`src/rtl/pd_pkg.sv`:
```
// Shared widths and helpers for the pattern-detect match logger.
package pd_pkg;

  localparam int PD_DATA_W = 21;
  localparam int PD_ACC_W  = 32;
  localparam int PD_CNT_W  = 16;

  function automatic int unsigned pd_clog2(input int unsigned n);
    int unsigned r;
    r = 0;
    while ((64'd1 << r) < 64'(n)) r = r + 1;
    return r;
  endfunction

  // Increment v, holding at the all-ones value of a w-bit field (w <= 32).
  function automatic logic [31:0] pd_sat_inc(input logic [31:0] v, input int unsigned w);
    logic [31:0] max_v;
    max_v = (w >= 32) ? '1 : ((32'd1 << w) - 32'd1);
    return (v >= max_v) ? max_v : v + 32'd1;
  endfunction

endpackage

```
`src/rtl/pd_sync_fifo.sv`:
```
// First-word-fall-through synchronous FIFO with flush; head entry is read
// combinationally from storage and forced to zero while empty.
module pd_sync_fifo
  import pd_pkg::*;
#(
  parameter int WIDTH = PD_DATA_W,
  parameter int DEPTH = 8
) (
  input  logic             clk,
  input  logic             rst_n,
  input  logic             flush,
  input  logic             push,
  input  logic [WIDTH-1:0] wdata,
  input  logic             pop,
  output logic [WIDTH-1:0] rdata,
  output logic             full,
  output logic             empty
);

  localparam int AW = int'(pd_clog2(DEPTH));

  logic [AW:0]      wr_ptr_q, wr_ptr_d;
  logic [AW:0]      rd_ptr_q, rd_ptr_d;
  logic [WIDTH-1:0] mem_q [DEPTH];
  logic             push_ok, pop_ok;

  // Pointers carry one extra wrap bit: equal slots with differing MSBs means full.
  assign empty = (wr_ptr_q == rd_ptr_q);
  assign full  = (wr_ptr_q[AW] != rd_ptr_q[AW]) && (wr_ptr_q[AW-1:0] == rd_ptr_q[AW-1:0]);

  assign pop_ok  = pop & ~empty;
  assign push_ok = push & (~full | pop_ok);

  always_comb begin
    wr_ptr_d = wr_ptr_q;
    rd_ptr_d = rd_ptr_q;
    if (flush) begin
      wr_ptr_d = '0;
      rd_ptr_d = '0;
    end else begin
      if (push_ok) wr_ptr_d = wr_ptr_q + {{AW{1'b0}}, 1'b1};
      if (pop_ok)  rd_ptr_d = rd_ptr_q + {{AW{1'b0}}, 1'b1};
    end
  end

  always_ff @(posedge clk or negedge rst_n) begin
    if (!rst_n) begin
      wr_ptr_q <= '0;
      rd_ptr_q <= '0;
    end else begin
      wr_ptr_q <= wr_ptr_d;
      rd_ptr_q <= rd_ptr_d;
    end
  end

  always_ff @(posedge clk) begin
    if (push_ok && !flush) mem_q[wr_ptr_q[AW-1:0]] <= wdata;
  end

  assign rdata = empty ? '0 : mem_q[rd_ptr_q[AW-1:0]];

endmodule

```
`src/rtl/pd_match_logger.sv`:
```
// Running statistics and matched-product buffer behind the multiply/pattern-detect
// stage. Define PD_LOG_TIMESTAMP_EN to tag each buffered entry with a capture cycle.
module pd_match_logger
  import pd_pkg::*;
#(
  parameter int DATA_W = PD_DATA_W,
  parameter int ACC_W  = PD_ACC_W,
  parameter int CNT_W  = PD_CNT_W,
  parameter int DEPTH  = 8
) (
  input  logic              clk,
  input  logic              rst_n,
  input  logic              clear,
  input  logic              in_valid,
  input  logic [DATA_W-1:0] in_data,
  input  logic              in_match,
  input  logic [CNT_W-1:0]  trig_len,
  output logic              out_valid,
  input  logic              out_ready,
  output logic [DATA_W-1:0] out_data,
  output logic [ACC_W-1:0]  acc,
  output logic              acc_sat,
  output logic [CNT_W-1:0]  match_cnt,
  output logic [CNT_W-1:0]  max_run,
  output logic [CNT_W-1:0]  drop_cnt,
`ifdef PD_LOG_TIMESTAMP_EN
  output logic [CNT_W-1:0]  out_ts,
`endif
  output logic              trig
);

`ifdef PD_LOG_TIMESTAMP_EN
  localparam int ENTRY_W = DATA_W + CNT_W;
`else
  localparam int ENTRY_W = DATA_W;
`endif

  // Readout handshake: an entry leaves the buffer on a clock edge where
  // out_valid & out_ready; out_data holds steady until then (clear/reset excepted).
  logic [ACC_W-1:0] acc_q, acc_d;
  logic             acc_sat_q, acc_sat_d;
  logic [CNT_W-1:0] match_cnt_q, match_cnt_d;
  logic [CNT_W-1:0] run_q, run_d;
  logic [CNT_W-1:0] max_run_q, max_run_d;
  logic [CNT_W-1:0] drop_cnt_q, drop_cnt_d;
  logic             trig_q, trig_d;

  logic [ACC_W:0]   acc_sum;
  logic [CNT_W-1:0] run_inc, match_inc, drop_inc;
  logic             fifo_full, fifo_empty, fifo_push, fifo_pop;
  logic [ENTRY_W-1:0] fifo_wdata, fifo_rdata;

  assign acc_sum   = {1'b0, acc_q} + {{(ACC_W + 1 - DATA_W){1'b0}}, in_data};
  assign run_inc   = CNT_W'(pd_sat_inc(32'(run_q), CNT_W));
  assign match_inc = CNT_W'(pd_sat_inc(32'(match_cnt_q), CNT_W));
  assign drop_inc  = CNT_W'(pd_sat_inc(32'(drop_cnt_q), CNT_W));

  assign fifo_pop  = ~fifo_empty & out_ready;
  assign fifo_push = in_valid & in_match & ~clear & (~fifo_full | fifo_pop);

  always_comb begin
    acc_d       = acc_q;
    acc_sat_d   = acc_sat_q;
    match_cnt_d = match_cnt_q;
    run_d       = run_q;
    max_run_d   = max_run_q;
    drop_cnt_d  = drop_cnt_q;
    trig_d      = 1'b0;
    if (clear) begin
      acc_d       = '0;
      acc_sat_d   = 1'b0;
      match_cnt_d = '0;
      run_d       = '0;
      max_run_d   = '0;
      drop_cnt_d  = '0;
    end else if (in_valid) begin
      acc_d     = acc_sum[ACC_W] ? '1 : acc_sum[ACC_W-1:0];
      acc_sat_d = acc_sat_q | acc_sum[ACC_W];
      if (in_match) begin
        match_cnt_d = match_inc;
        run_d       = run_inc;
        if (run_inc > max_run_q) max_run_d = run_inc;
        // run_q check stops a run pinned at saturation from re-firing.
        trig_d = (trig_len != '0) && (run_inc == trig_len) && (run_q != trig_len);
        if (!fifo_push) drop_cnt_d = drop_inc;
      end else begin
        run_d = '0;
      end
    end
  end

  always_ff @(posedge clk or negedge rst_n) begin
    if (!rst_n) begin
      acc_q       <= '0;
      acc_sat_q   <= 1'b0;
      match_cnt_q <= '0;
      run_q       <= '0;
      max_run_q   <= '0;
      drop_cnt_q  <= '0;
      trig_q      <= 1'b0;
    end else begin
      acc_q       <= acc_d;
      acc_sat_q   <= acc_sat_d;
      match_cnt_q <= match_cnt_d;
      run_q       <= run_d;
      max_run_q   <= max_run_d;
      drop_cnt_q  <= drop_cnt_d;
      trig_q      <= trig_d;
    end
  end

`ifdef PD_LOG_TIMESTAMP_EN
  logic [CNT_W-1:0] ts_q, ts_d;

  assign ts_d = clear ? '0 : ts_q + {{(CNT_W-1){1'b0}}, 1'b1};

  always_ff @(posedge clk or negedge rst_n) begin
    if (!rst_n) ts_q <= '0;
    else        ts_q <= ts_d;
  end

  assign fifo_wdata = {ts_q, in_data};
  assign out_ts     = fifo_rdata[ENTRY_W-1:DATA_W];
`else
  assign fifo_wdata = in_data;
`endif

  pd_sync_fifo #(
    .WIDTH (ENTRY_W),
    .DEPTH (DEPTH)
  ) u_fifo (
    .clk   (clk),
    .rst_n (rst_n),
    .flush (clear),
    .push  (fifo_push),
    .wdata (fifo_wdata),
    .pop   (fifo_pop),
    .rdata (fifo_rdata),
    .full  (fifo_full),
    .empty (fifo_empty)
  );

  assign out_valid = ~fifo_empty;
  assign out_data  = fifo_rdata[DATA_W-1:0];
  assign acc       = acc_q;
  assign acc_sat   = acc_sat_q;
  assign match_cnt = match_cnt_q;
  assign max_run   = max_run_q;
  assign drop_cnt  = drop_cnt_q;
  assign trig      = trig_q;

endmodule

```
`config.mk`:
```
export PLATFORM = asap7
export DESIGN_NAME = pd_match_logger
export DESIGN_NICKNAME = d
export VERILOG_FILES = /design/src/rtl/pd_pkg.sv /design/src/rtl/pd_sync_fifo.sv /design/src/rtl/pd_match_logger.sv
export SDC_FILE = /design/constraint.sdc
export NUM_CORES = 1
export LEC_CHECK = 0
export BUFFER_PORTS_ARGS = -buffer_cell BUFx2_ASAP7_75t_R
export CORE_MARGIN = 1
export CORE_UTILIZATION = 42
export CORNER = WC
export CTS_BUF_LIST = BUFx16f_ASAP7_75t_R
export CTS_CLUSTER_SIZE = 20
export DETAILED_ROUTE_END_ITERATION = 6
export SLEW_MARGIN = 20
export SYNTH_ARGS = -nofsm -noshare
export SYNTH_HDL_FRONTEND = slang
export SYNTH_SLANG_ARGS = --single-unit
```
`constraint.sdc`:
```
# times in ps, capacitances in fF
create_clock -name clk -period 819 [get_ports clk]
set_clock_uncertainty 20 [all_clocks]
set_input_delay 122.85 -clock clk [delete_from_list [all_inputs] [get_ports clk]]
set_output_delay 122.85 -clock clk [all_outputs]
set_load 0.5 [all_outputs]
```
==> results of run 1 <==
flip-flops by register name, indices dropped and copies added (netlist names):
register and count:
u_fifo.mem_q 168, acc 32, drop_cnt 16, match_cnt 16, max_run 16, run_q 16
u_fifo.rd_ptr_q 4, u_fifo.wr_ptr_q 4, acc_sat 1, trig 1
cells in the final DEF (no fill, tap or decap), types with 44 or more instances in the layout:
cell type	count
DFFASRHQNx1	106
TIEHIx1	106
OA211x2	118
INVx1	218
BUFx2	211
NOR2x1	159
XNOR2x2	56
OA21x2	104
OR3x1	80
AO21x1	192
AND3x1	44
DFFHQNx1	168
NAND2x1	150
through the flow:
step	setup TNS (ps)	hold slack [ps]	instance area (um2)
CTS	0	27.8	254
detailed placement	0	63.5	247
finish	0	29.8	255
global route	0	31.2	255
global placement	0	62.0	247
floorplan	-192	60.0	237
what timing repair did:
item / in CTS / in global routing
endpoints found under the setup margin: 0 / 15
setup buffers: 0 / 2
gates resized for setup: 0 / 2
layer usage:
metal | wire, um | vias to the layer above | global-route usage [%]
M1 | - | 6383 | -
M5 | 121 | 0 | 1.54
M2 | 2110 | 9064 | 22.7
M7 | 0 | - | 0
M6 | 0 | 0 | 0
M3 | 2470 | 702 | 19.0
M4 | 437 | 106 | 2.37
worst reg2reg max path, stage delays in order, from the launching register on:
cell         delay (ps)
DFFASRHQNx1          92
OR5x1                98
OR4x1                78
OA21x2               45
OA21x2               41
XNOR2x1              31
OR5x1                80
OR5x1                73
OA222x2              57
OR3x1                50
BUFx2                58
OAI22x1              32
layout make-up:
type,instances,area share [%]
Clock buffer,18,2.27
Clock inverter,14,0.441
Inverter,213,3.67
Multi-Input combinational cell,1177,48.0
Sequential cell,274,35.0
Tap cell,172,1.97
Tie cell,106,1.82
Timing Repair Buffer,226,6.83
report_power, final:
| part | switching, uW | total [uW] | internal (uW) |
|---|---|---|---|
| Sequential | 20.6 | 324 | 303 |
| Clock | 115 | 238 | 123 |
| Combinational | 83.2 | 182 | 96.5 |
logic make-up (layout without fill, tap and decap cells):
logic type / Yosys count / in the layout / share of synthesized area [%]
fa+ha+maj: 18 / 18 / 1.05
compound gates: 529 / 529 / 24.3
xor+xnor: 84 / 84 / 5.80
buf+inv: 374 / 471 / 9.24
flops: 274 / 274 / 38.3
other cells: 1 / 106 / 0.0188
simple gates: 546 / 546 / 21.3
path summary, 6_finish.rpt:
path                                      start                              to  slack, ps
max                        run_q[4]$_DFFE_PN0P_         max_run[12]$_DFFE_PN0P_         28
max in group asynchronous                 rst_n         drop_cnt[6]$_DFFE_PN0P_        544
min                                       rst_n         max_run[14]$_DFFE_PN0P_         30
max reg2reg                run_q[4]$_DFFE_PN0P_         max_run[12]$_DFFE_PN0P_         28
min in group clk                      out_ready  u_fifo.rd_ptr_q[0]$_DFFE_PN0P_         59
min reg2reg                 acc[31]$_DFFE_PN0P_             acc[30]$_DFFE_PN0P_         63
==> metrics.cfg, run 1 <==
[clock_network]
cts.htree.levels=1
cts-root-buf=BUFx16f
cts_tree=done
numClockSinks=274
cts_hold_buf=0
clockBufferDepth=3
clk_latency_ps=101
cts.clk_slew.worst_paths_ps=22
cts_buffers=18

[setup_path]
worstSetupPathType=flop to flop
crit_family=simple AND/OR/NAND/NOR gates
rr_worst_depth=11
cp_slowest_cell=OR5x1
cpMostUsedCell=OR5x1
max_stage_delay_ps=98
start_kind=flop
cp_max_fo=8
worstPathCellList=OR5x1 > OR4x1 > OA21x2 > OA21x2 > XNOR2x1 > OR5x1 > OR5x1 > OA222x2 > OR3x1 > BUFx2 > OAI22x1
path_buf_inv=1
worst-path-stages=11
crit_arrival_ps=834
worstPathRequired_ps=862
critPathCaptureType=flop

[yosys]
yosysMostFrequentCell=INVx1
synth_area_um2=233
syn_avg_cell_area_um2=0.127
yosys_warnings=1
ys_seq_elements=274
ys_top_cells_by_count=213 x INVx1, 193 x AO21x1, 168 x DFFHQNx1
synth_flop_cell=DFFHQNx1
syn_inst=1826
ys_types=41
synth_top_area_share_pct=21.1
synth_top_cell_by_area=DFFHQNx1
yosysSeqAreaShare_pct=38.3
ys_top_cells_by_area=DFFHQNx1 21%, DFFASRHQNx1 17%, AO21x1 7.3%
synthArstFlopShare_pct=38.7

[finish]
multi_input_area_um2=122
nets=2060
final_util_pct=46.7
fin_cells=2200
nFillCells=2814
areaGrowthSynthToFinish_pct=9.39
drive_gt1_share_pct=31.4
seqCellArea_um2=89.2
n_antenna_cell=0

[floorplanning]
core-area_um2=545
die_w_um=25.5
start_util_pct=42.7
pin_count=147
die-height_um=25.5
die_area_um2=652
rows=86

[global_route]
grt_pass1_vias=14900
overflow=0
grt_pass1_wl_um=7900
grt_max_degree=101
track_usage_pct=9.36

[job]
maxCapViolations=0

[timing]
relSlewSlack_pct=27.1
final_max_slew_viol_count=0
min_period_ps=791
rsz0062_at_grt=no
worstMarginPinSlew_ps=233
setup_ws_ps=28.3
setup-violations-final=0
final_hold_viol_count=0
fmax_mhz=1260
timing.final.crit_share_pct=96.5

[detailed_routing]
route.detailed.drc=0
routedWlPerCell_um=2.34
wirelength_um=5140
first_pass_iters=4
dr_total_vias=16300
first_iter_violations=342
avgViaCountPerCell=7.39
ant_nets=0

[run_status]
status=finished, final reports clean

[min_path]
hold_path_class=primary input to asynchronous set/reset pin

[place]
port_buffers=146
place.detailed.hpwl_um=3570
placed_cells=2164
gp_congestion=0.558
dp_slack_ps=15.9

[power]
p_leak_uw=3.04
vdd_drop_max_uv=1440
power.density_mw_per_mm2=2930
p_total_uw=745

No activity file was read; power rests on OpenSTA's default activity.
==> run 2, diff against run 1 <==
--- a/config.mk
+++ b/config.mk
@@ -10,6 +10,7 @@
 export CORE_UTILIZATION = 42
 export CORNER = WC
 export CTS_BUF_LIST = BUFx16f_ASAP7_75t_R
+export CTS_CLUSTER_DIAMETER = 40
 export CTS_CLUSTER_SIZE = 20
 export DETAILED_ROUTE_END_ITERATION = 6
 export SLEW_MARGIN = 20
==> constraint.sdc (replaced) <==
# times in ps, capacitances in fF
create_clock -name clk -period 819 [get_ports clk]
set_clock_uncertainty 20 [all_clocks]
set_input_delay 245.7 -clock clk [delete_from_list [all_inputs] [get_ports clk]]
set_output_delay 245.7 -clock clk [all_outputs]
set_load 0.5 [all_outputs]
==> run 2 against run 1 <==
Compared with the run above: cell count up 0.77%; sequential power about the same; non-clock buffer count up 23; clock power down 6%; combinational power about the same; global-route usage up 0.25 points; sequential share of layout area down 0.24 points; via count up 2.3%; fmax down 1.8%; highest routed layer unchanged.
==> metrics.cfg, run 2 (synthesized netlist as in run 1, its figures left out) <==
[run_status]
status=finished, final reports clean  ; unchanged

[clock_network]
cts.clk_slew.worst_paths_ps=20  ; was 22 ps
cts-root-buf=BUFx16f  ; unchanged
cts_tree=done  ; unchanged
clk_latency_ps=100  ; was 101 ps
cts_buffers=17  ; was 18
clockBufferDepth=3  ; unchanged
numClockSinks=274  ; unchanged
cts.htree.levels=1  ; unchanged
cts_setup_buffers=0  ; unchanged

[finish]
multi_input_area_um2=122  ; about the same
areaGrowthSynthToFinish_pct=10.1  ; was 9.39%
nets=2082  ; was 2060
n_antenna_cell=0  ; unchanged
final_util_pct=47.0  ; was 46.7%
final_cell_mix=220 x BUFx2, 217 x INVx1, 192 x AO21x1, 168 x DFFHQNx1, 159 x NOR2x1  ; was 218 x INVx1, 211 x BUFx2, 192 x AO21x1, 168 x DFFHQNx1, 159 x NOR2x1
final_common_cell=BUFx2  ; was INVx1
fin_cells=2217  ; was 2200
largest_reg_flops=168  ; unchanged
nFillCells=2853  ; was 2814
drive_gt1_share_pct=31.9  ; was 31.4%
seqCellArea_um2=89.2  ; unchanged

[setup_path]
start_kind=primary input  ; was flop
crit_arrival_ps=871  ; was 834 ps
max_stage_delay_ps=63  ; was 98 ps
rrSetupSlack_ps=21  ; was 28 ps
worstPathCellList=BUFx2 > NAND2x2 > FAx1 > BUFx3 > NOR2x1 > AO221x1 > AOI21x1 > OA211x2 > OR3x1 > BUFx3 > AOI21x1 > OR3x1 > OR3x1 > OR4x1 > OA211x2  ; was OR5x1 > OR4x1 > OA21x2 > OA21x2 > XNOR2x1 > OR5x1 > OR5x1 > OA222x2 > OR3x1 > BUFx2 > OAI22x1
worst-path-stages=15  ; was 11
r2r-end=max_run[1]$_DFFE_PN0P_  ; was max_run[12]$_DFFE_PN0P_
cpMostUsedCell=OR3x1  ; was OR5x1
worstPathRequired_ps=885  ; was 862 ps
rr_worst_depth=11  ; unchanged
cp_max_fo=4  ; was 8
crit_family=simple AND/OR/NAND/NOR gates  ; unchanged
path_buf_inv=3  ; was 1
cp_slowest_cell=OR3x1  ; was OR5x1
r2r_start=run_q[4]$_DFFE_PN0P_  ; unchanged
worstSetupPathType=primary input to flop  ; was flop to flop
critPathCaptureType=flop  ; unchanged

[place]
gp_congestion=0.559  ; was 0.558
placed_cells=2187  ; was 2164
port_buffers=146  ; unchanged
place.detailed.hpwl_um=3630  ; was 3570 um

[detailed_routing]
ant_nets=0  ; unchanged
route.detailed.drc=0  ; unchanged
wl_m2_um=2160  ; was 2110 um
route.m4.wl_um=437  ; unchanged
routedWlPerCell_um=2.37  ; was 2.34 um
dr_wl_m3_um=2530  ; was 2470 um
first_pass_iters=4  ; unchanged
first_iter_violations=343  ; was 342
avgViaCountPerCell=7.50  ; was 7.39
wirelength_um=5250  ; was 5140 um
dr_total_vias=16600  ; was 16300

[power]
p_leak_uw=3.09  ; was 3.04 uW
switchingPower_uw=215  ; was 219 uW
pwr-share-comb_pct=25.2  ; was 24.4%
power.density_mw_per_mm2=2860  ; was 2930 mW/mm2
intPower_uw=516  ; was 523 uW
seqPwrFrac_pct=44.2  ; was 43.6%
vdd_drop_max_uv=1350  ; was 1440 uV
swShare_pct=29.3  ; was 29.4%
power_frac_clock_pct=30.6  ; was 32.0%

[min_path]
min_to=max_run[14]$_DFFE_PN0P_
hold_path_class=flop to flop  ; was primary input to asynchronous set/reset pin
hp-start=max_run[14]$_DFFE_PN0P_
min_path_cells=1

[floorplanning]
rows=86  ; unchanged
pin_count=147  ; unchanged
die_area_um2=652  ; unchanged
start_util_pct=42.7  ; unchanged
core-area_um2=545  ; unchanged
die_w_um=25.5  ; unchanged
die-height_um=25.5  ; unchanged

[timing]
min_period_ps=805  ; was 791 ps
rsz0062_at_grt=no  ; unchanged
timing.final.crit_share_pct=98.3  ; was 96.5%
worstMarginPinSlew_ps=219  ; was 233 ps
fmax_mhz=1240  ; was 1260 MHz
final_max_slew_viol_count=0  ; unchanged
relSlewSlack_pct=31.6  ; was 27.1%
setup-violations-final=0  ; unchanged
final_hold_viol_count=0  ; unchanged

[job]
maxCapViolations=0  ; unchanged

[global_route]
grt_pass1_wl_um=8130  ; was 7900 um
track_usage_pct=9.61  ; was 9.36%
grt_pass1_vias=15200  ; was 14900
overflow=0  ; unchanged
grt_max_degree=84  ; was 101

## run 2: cell types whose count changed in the layout (fill, tap and decap cells not counted), moves of 2 or more
cell / change
BUFx4f: +2
BUFx3: +3
BUFx2: +9
INVx3: -3
BUFx6f: +8
## run 2: final cells by class
type / count / area share, %
tie: 106 / 1.81
sequential: 274 / 34.8
clock inverter: 9 / 0.216
tap: 172 / 1.96
timing repair buffer: 249 / 7.74
inverter: 213 / 3.66
clock buffer: 17 / 2.13
multi-input combinational: 1177 / 47.7
## run 2: worst register-to-register path: cells and delay by family, from the launching register on
kind / cells / stage delay [ps]
AND/OR/NAND/NOR: 5 / 386
flip-flops: 1 / 94
buffers and inverters: 1 / 46
AO/OA/AOI/OAI: 4 / 184
XOR/XNOR: 1 / 32
## run 2: how the worst max path moves through the flow
stage | slack (ps) | start | endpoint
after detailed placement | -79 | in_data[0] | acc[28]$_DFFE_PN0P_
after floorplan | -115 | in_data[0] | acc[28]$_DFFE_PN0P_
after global placement | -65 | in_data[0] | acc[28]$_DFFE_PN0P_
after global routing | 1 | u_fifo.rd_ptr_q[1]$_DFFE_PN0P_ | out_data[8]
after CTS | 8 | u_fifo.rd_ptr_q[1]$_DFFE_PN0P_ | out_data[8]
final | 14 | in_data[0] | acc[28]$_DFFE_PN0P_
## run 2: through the flow
step	power [uW]	instance area, um2	setup slack, ps	setup TNS [ps]	hold WS [ps]
floorplan	482	238	-115	-1771	60.1
finish	733	256	14.1	0	63.9
detailed placement	516	249	-79.4	-1743	63.7
global route	758	256	1.06	0	66.7
CTS	737	255	8.45	0	64.2
global placement	515	249	-65.1	-1425	63.8
## run 2: power groups by stage
stage / clock [uW] / combinational [uW] / sequential (uW)
floorplan: 0 / 152 / 329
global placement: 0 / 183 / 331
detailed placement: 0 / 184 / 332
CTS: 228 / 185 / 324
global route: 236 / 196 / 326
finish: 224 / 185 / 324
## run 2: layer usage
layer / vias to the layer above / part of all wire (%) / global-route usage [%]
M1: 6423 / - / -
M2: 9330 / 41 / 23.3
M3: 769 / 48 / 19.6
M4: 104 / 8.3 / 2.26
M5: 0 / 2.4 / 1.62
M6: 0 / 0 / 0
M7: - / 0 / 0
## run 2: timing repair
| item | CTS | global route |
|---|---|---|
| gates resized for setup | 5 | 5 |
| gates cloned | 0 | 0 |
| pin swaps | 0 | 0 |
| endpoints found under the hold margin | 0 | 0 |
| hold buffers | 0 | 0 |
| setup endpoints to repair | 21 | 12 |
==> run 3, diff against run 2 <==
--- a/config.mk
+++ b/config.mk
@@ -5,6 +5,7 @@
 export SDC_FILE = /design/constraint.sdc
 export NUM_CORES = 1
 export LEC_CHECK = 0
+export ABC_AREA = 1
 export BUFFER_PORTS_ARGS = -buffer_cell BUFx2_ASAP7_75t_R
 export CORE_MARGIN = 1
 export CORE_UTILIZATION = 42
==> run 3 against run 2 <==
Compared with the run above: via count about the same; die area increased by 0.52%; non-clock buffer count decreased by 37; hold slack got worse by 2.1 ps; power increased by 0.27%; fmax increased by 0.78%; flip-flop and latch count unchanged; cell count about the same; largest power group unchanged; highest routed layer unchanged.
==> metrics.cfg, run 3 <==
[run_status]
status=finished, final reports clean  ; unchanged

[power]
p_leak_uw=3.19  ; was 3.09 uW
swShare_pct=29.8  ; was 29.3%
power.density_mw_per_mm2=2860  ; about the same
intPower_uw=513  ; was 516 uW
pwr-share-comb_pct=25.6  ; was 25.2%
power_frac_clock_pct=30.5  ; was 30.6%
seqPwrFrac_pct=43.9  ; was 44.2%
vdd_drop_max_uv=1530  ; was 1350 uV
switchingPower_uw=219  ; was 215 uW

[yosys]
yosysSeqAreaShare_pct=38.1  ; was 38.3%
synthArstFlopShare_pct=38.7  ; unchanged
synth_area_um2=234  ; was 233 um2
yosys_warnings=1  ; unchanged
synth_top_cell_by_area=DFFHQNx1  ; unchanged
syn_inst=1825  ; was 1826
synth_top_area_share_pct=20.9  ; was 21.1%
synth_flop_cell=DFFHQNx1  ; unchanged
syn_avg_cell_area_um2=0.128  ; was 0.127 um2
yosysMostFrequentCell=AO21x1  ; was INVx1
ys_types=38  ; was 41
ys_top_cells_by_area=DFFHQNx1 21%, DFFASRHQNx1 17%, AO21x1 12%  ; was DFFHQNx1 21%, DFFASRHQNx1 17%, AO21x1 7.3%
ys_top_cells_by_count=333 x AO21x1, 253 x NOR2x1, 180 x INVx1  ; was 213 x INVx1, 193 x AO21x1, 168 x DFFHQNx1
ys_seq_elements=274  ; unchanged

[global_route]
grt-busiest-layer=M2  ; unchanged
use_m4_pct=1.85  ; was 2.26%
overflow=0  ; unchanged
grt_pass1_wl_um=8210  ; was 8130 um
m2_usage_pct=23.2  ; was 23.3%
use_m3_pct=20.7  ; was 19.6%
grt_max_degree=70  ; was 84
track_usage_pct=9.85  ; was 9.61%
grt_pass1_vias=15300  ; was 15200

[timing]
timing.final.crit_share_pct=97.5  ; was 98.3%
final_max_slew_viol_count=0  ; unchanged
rsz0062_at_grt=no  ; unchanged
finalSetupTns_ps=0  ; unchanged
setup_ws_ps=20.4  ; was 14.1 ps
min_period_ps=799  ; was 805 ps
worstMarginPinSlew_ps=213  ; was 219 ps
relSlewSlack_pct=33.6  ; was 31.6%
setup-violations-final=0  ; unchanged
final_hold_viol_count=0  ; unchanged
fmax_mhz=1250  ; was 1240 MHz

[floorplanning]
die_area_um2=656  ; was 652 um2
die-height_um=25.6  ; was 25.5 um
core-area_um2=553  ; was 545 um2
rows=87  ; was 86
die_w_um=25.6  ; was 25.5 um
pin_count=147  ; unchanged
start_util_pct=42.3  ; was 42.7%

[min_path]
hold_path_class=flop to flop  ; unchanged
hp-start=drop_cnt[8]$_DFFE_PN0P_  ; was max_run[14]$_DFFE_PN0P_
min_to=drop_cnt[8]$_DFFE_PN0P_  ; was max_run[14]$_DFFE_PN0P_
min_path_cells=1  ; unchanged

[finish]
final_util_pct=46.5  ; was 47.0%
nFillCells=2817  ; was 2853
areaGrowthSynthToFinish_pct=9.86  ; was 10.1%
nets=2080  ; was 2082
final_cell_mix=333 x AO21x1, 253 x NOR2x1, 187 x BUFx2, 182 x INVx1, 168 x DFFHQNx1  ; was 220 x BUFx2, 217 x INVx1, 192 x AO21x1, 168 x DFFHQNx1, 159 x NOR2x1
largest_reg_flops=168  ; unchanged
drive_gt1_share_pct=25.1  ; was 31.9%
n_antenna_cell=0  ; unchanged
final_common_cell=AO21x1  ; was BUFx2

[place]
place.detailed.hpwl_um=3810  ; was 3630 um
port_buffers=146  ; unchanged
dp_slack_ps=6.40  ; was -79.4 ps
gp_congestion=0.612  ; was 0.559

[detailed_routing]
wirelength_um=5430  ; was 5250 um
route.detailed.drc=0  ; unchanged
ant_nets=0  ; unchanged
routedWlPerCell_um=2.45  ; was 2.37 um
avgViaCountPerCell=7.50  ; about the same
first_pass_iters=4  ; unchanged
first_iter_violations=342  ; was 343
dr_total_vias=16600  ; about the same

[setup_path]
worstSetupPathType=flop to primary output  ; was primary input to flop
rr_worst_depth=18  ; was 11
rrSetupSlack_ps=37  ; was 21 ps
critPathCaptureType=primary output  ; was flop
worstPathRequired_ps=553  ; was 885 ps
r2r-end=max_run[15]$_DFFE_PN0P_  ; was max_run[1]$_DFFE_PN0P_
r2r_start=run_q[0]$_DFFE_PN0P_  ; was run_q[4]$_DFFE_PN0P_
cp_max_fo=17  ; was 4
worstPathCellList=XNOR2x2 > AND3x1 > AND2x2 > BUFx10 > AOI221x1 > BUFx2  ; was BUFx2 > NAND2x2 > FAx1 > BUFx3 > NOR2x1 > AO221x1 > AOI21x1 > OA211x2 > OR3x1 > BUFx3 > AOI21x1 > OR3x1 > OR3x1 > OR4x1 > OA211x2
max_stage_delay_ps=121  ; was 63 ps
cp_slowest_cell=DFFASRHQNx1  ; was OR3x1
start_kind=flop  ; was primary input
crit_arrival_ps=533  ; was 871 ps

[clock_network]
cts_hold_buf=0  ; unchanged
clockBufferDepth=3  ; unchanged
cts_tree=done  ; unchanged
cts_buffers=17  ; unchanged
clk_latency_ps=102  ; was 100 ps
cts.clk_slew.worst_paths_ps=22  ; was 20 ps
cts.htree.levels=1  ; unchanged
cts-root-buf=BUFx16f  ; unchanged
numClockSinks=274  ; unchanged

[job]
maxCapViolations=0  ; unchanged

[run 3: power by group through the flow]
stage | clock (uW) | combinational (uW) | sequential, uW
2_1_floorplan | 0 | 152 | 328
3_3_place_gp | 0 | 187 | 330
3_5_place_dp | 0 | 187 | 330
4_1_cts | 229 | 188 | 323
5_1_grt | 237 | 199 | 324
6_report | 224 | 188 | 323
[run 3: cell families after synthesis]
| family | count (synthesis) | share of synthesized area (%) |
|---|---|---|
| AOI/OAI and AO/OA | 653 | 29.2 |
| xor gates and xnor gates | 82 | 5.62 |
| other | 1 | 0.0187 |
| DFF | 274 | 38.1 |
| buffers and inverters | 307 | 7.47 |
| and+or+nand+nor | 505 | 19.4 |
| adders and majority gates | 3 | 0.199 |
[run 3: how the worst max path moves through the flow]
stage                                         startpoint                      end  slack (ps)
after floorplan                               in_data[5]      acc[20]$_DFFE_PN0P_           1
after global placement              run_q[0]$_DFFE_PN0P_   max_run[6]$_DFFE_PN0P_          20
after detailed placement            run_q[0]$_DFFE_PN0P_  max_run[13]$_DFFE_PN0P_           6
after CTS                           run_q[0]$_DFFE_PN0P_   max_run[5]$_DFFE_PN0P_           7
after global routing                run_q[0]$_DFFE_PN0P_  max_run[15]$_DFFE_PN0P_       0.006
final                     u_fifo.rd_ptr_q[0]$_DFFE_PN0P_             out_data[13]          20
[run 3: metrics by stage]
step / total power, uW / hold slack [ps] / cell area (um2) / instances
global placement: 517 / 62.2 / 250 / 2185
finish: 735 / 61.8 / 257 / 2218
global route: 760 / 64.5 / 257 / 2218
detailed placement: 518 / 62.6 / 250 / 2185
CTS: 740 / 62.3 / 257 / 2214
floorplan: 480 / 59.6 / 239 / 1930
[run 3: layer usage]
metal | wire [um] | vias to the layer above | part of all wire, %
M1 | - | 6359 | -
M2 | 2140 | 9279 | 39
M3 | 2680 | 850 | 49
M4 | 460 | 149 | 8.5
M5 | 152 | 0 | 2.8
M6 | 0 | 0 | 0
M7 | 0 | - | 0
[run 3: final cells by class]
type	count	area (um2)	share of cell area, %
clock buffer	17	5.45	2.12
tap	174	5.07	1.97
timing repair buffer	212	16.7	6.50
tie	106	4.64	1.80
multi-input combinational	1243	127	49.5
sequential	274	89.2	34.7
clock inverter	10	0.598	0.233
inverter	182	8.12	3.16
[run 3: critical path: cells and delay by family (launching register included)]
kind                      cells  cell delay, ps
AOI/OAI and AO/OA             1              38
xor gates and xnor gates      1              57
buffers and inverters         2             103
DFF                           1             121
and+or+nand+nor               2             105
[run 3: repair_timing]
action / CTS / global route
pin swaps: 0 / 3
setup buffers: 2 / 4
setup endpoints to repair: 4 / 16
resized for setup: 2 / 3
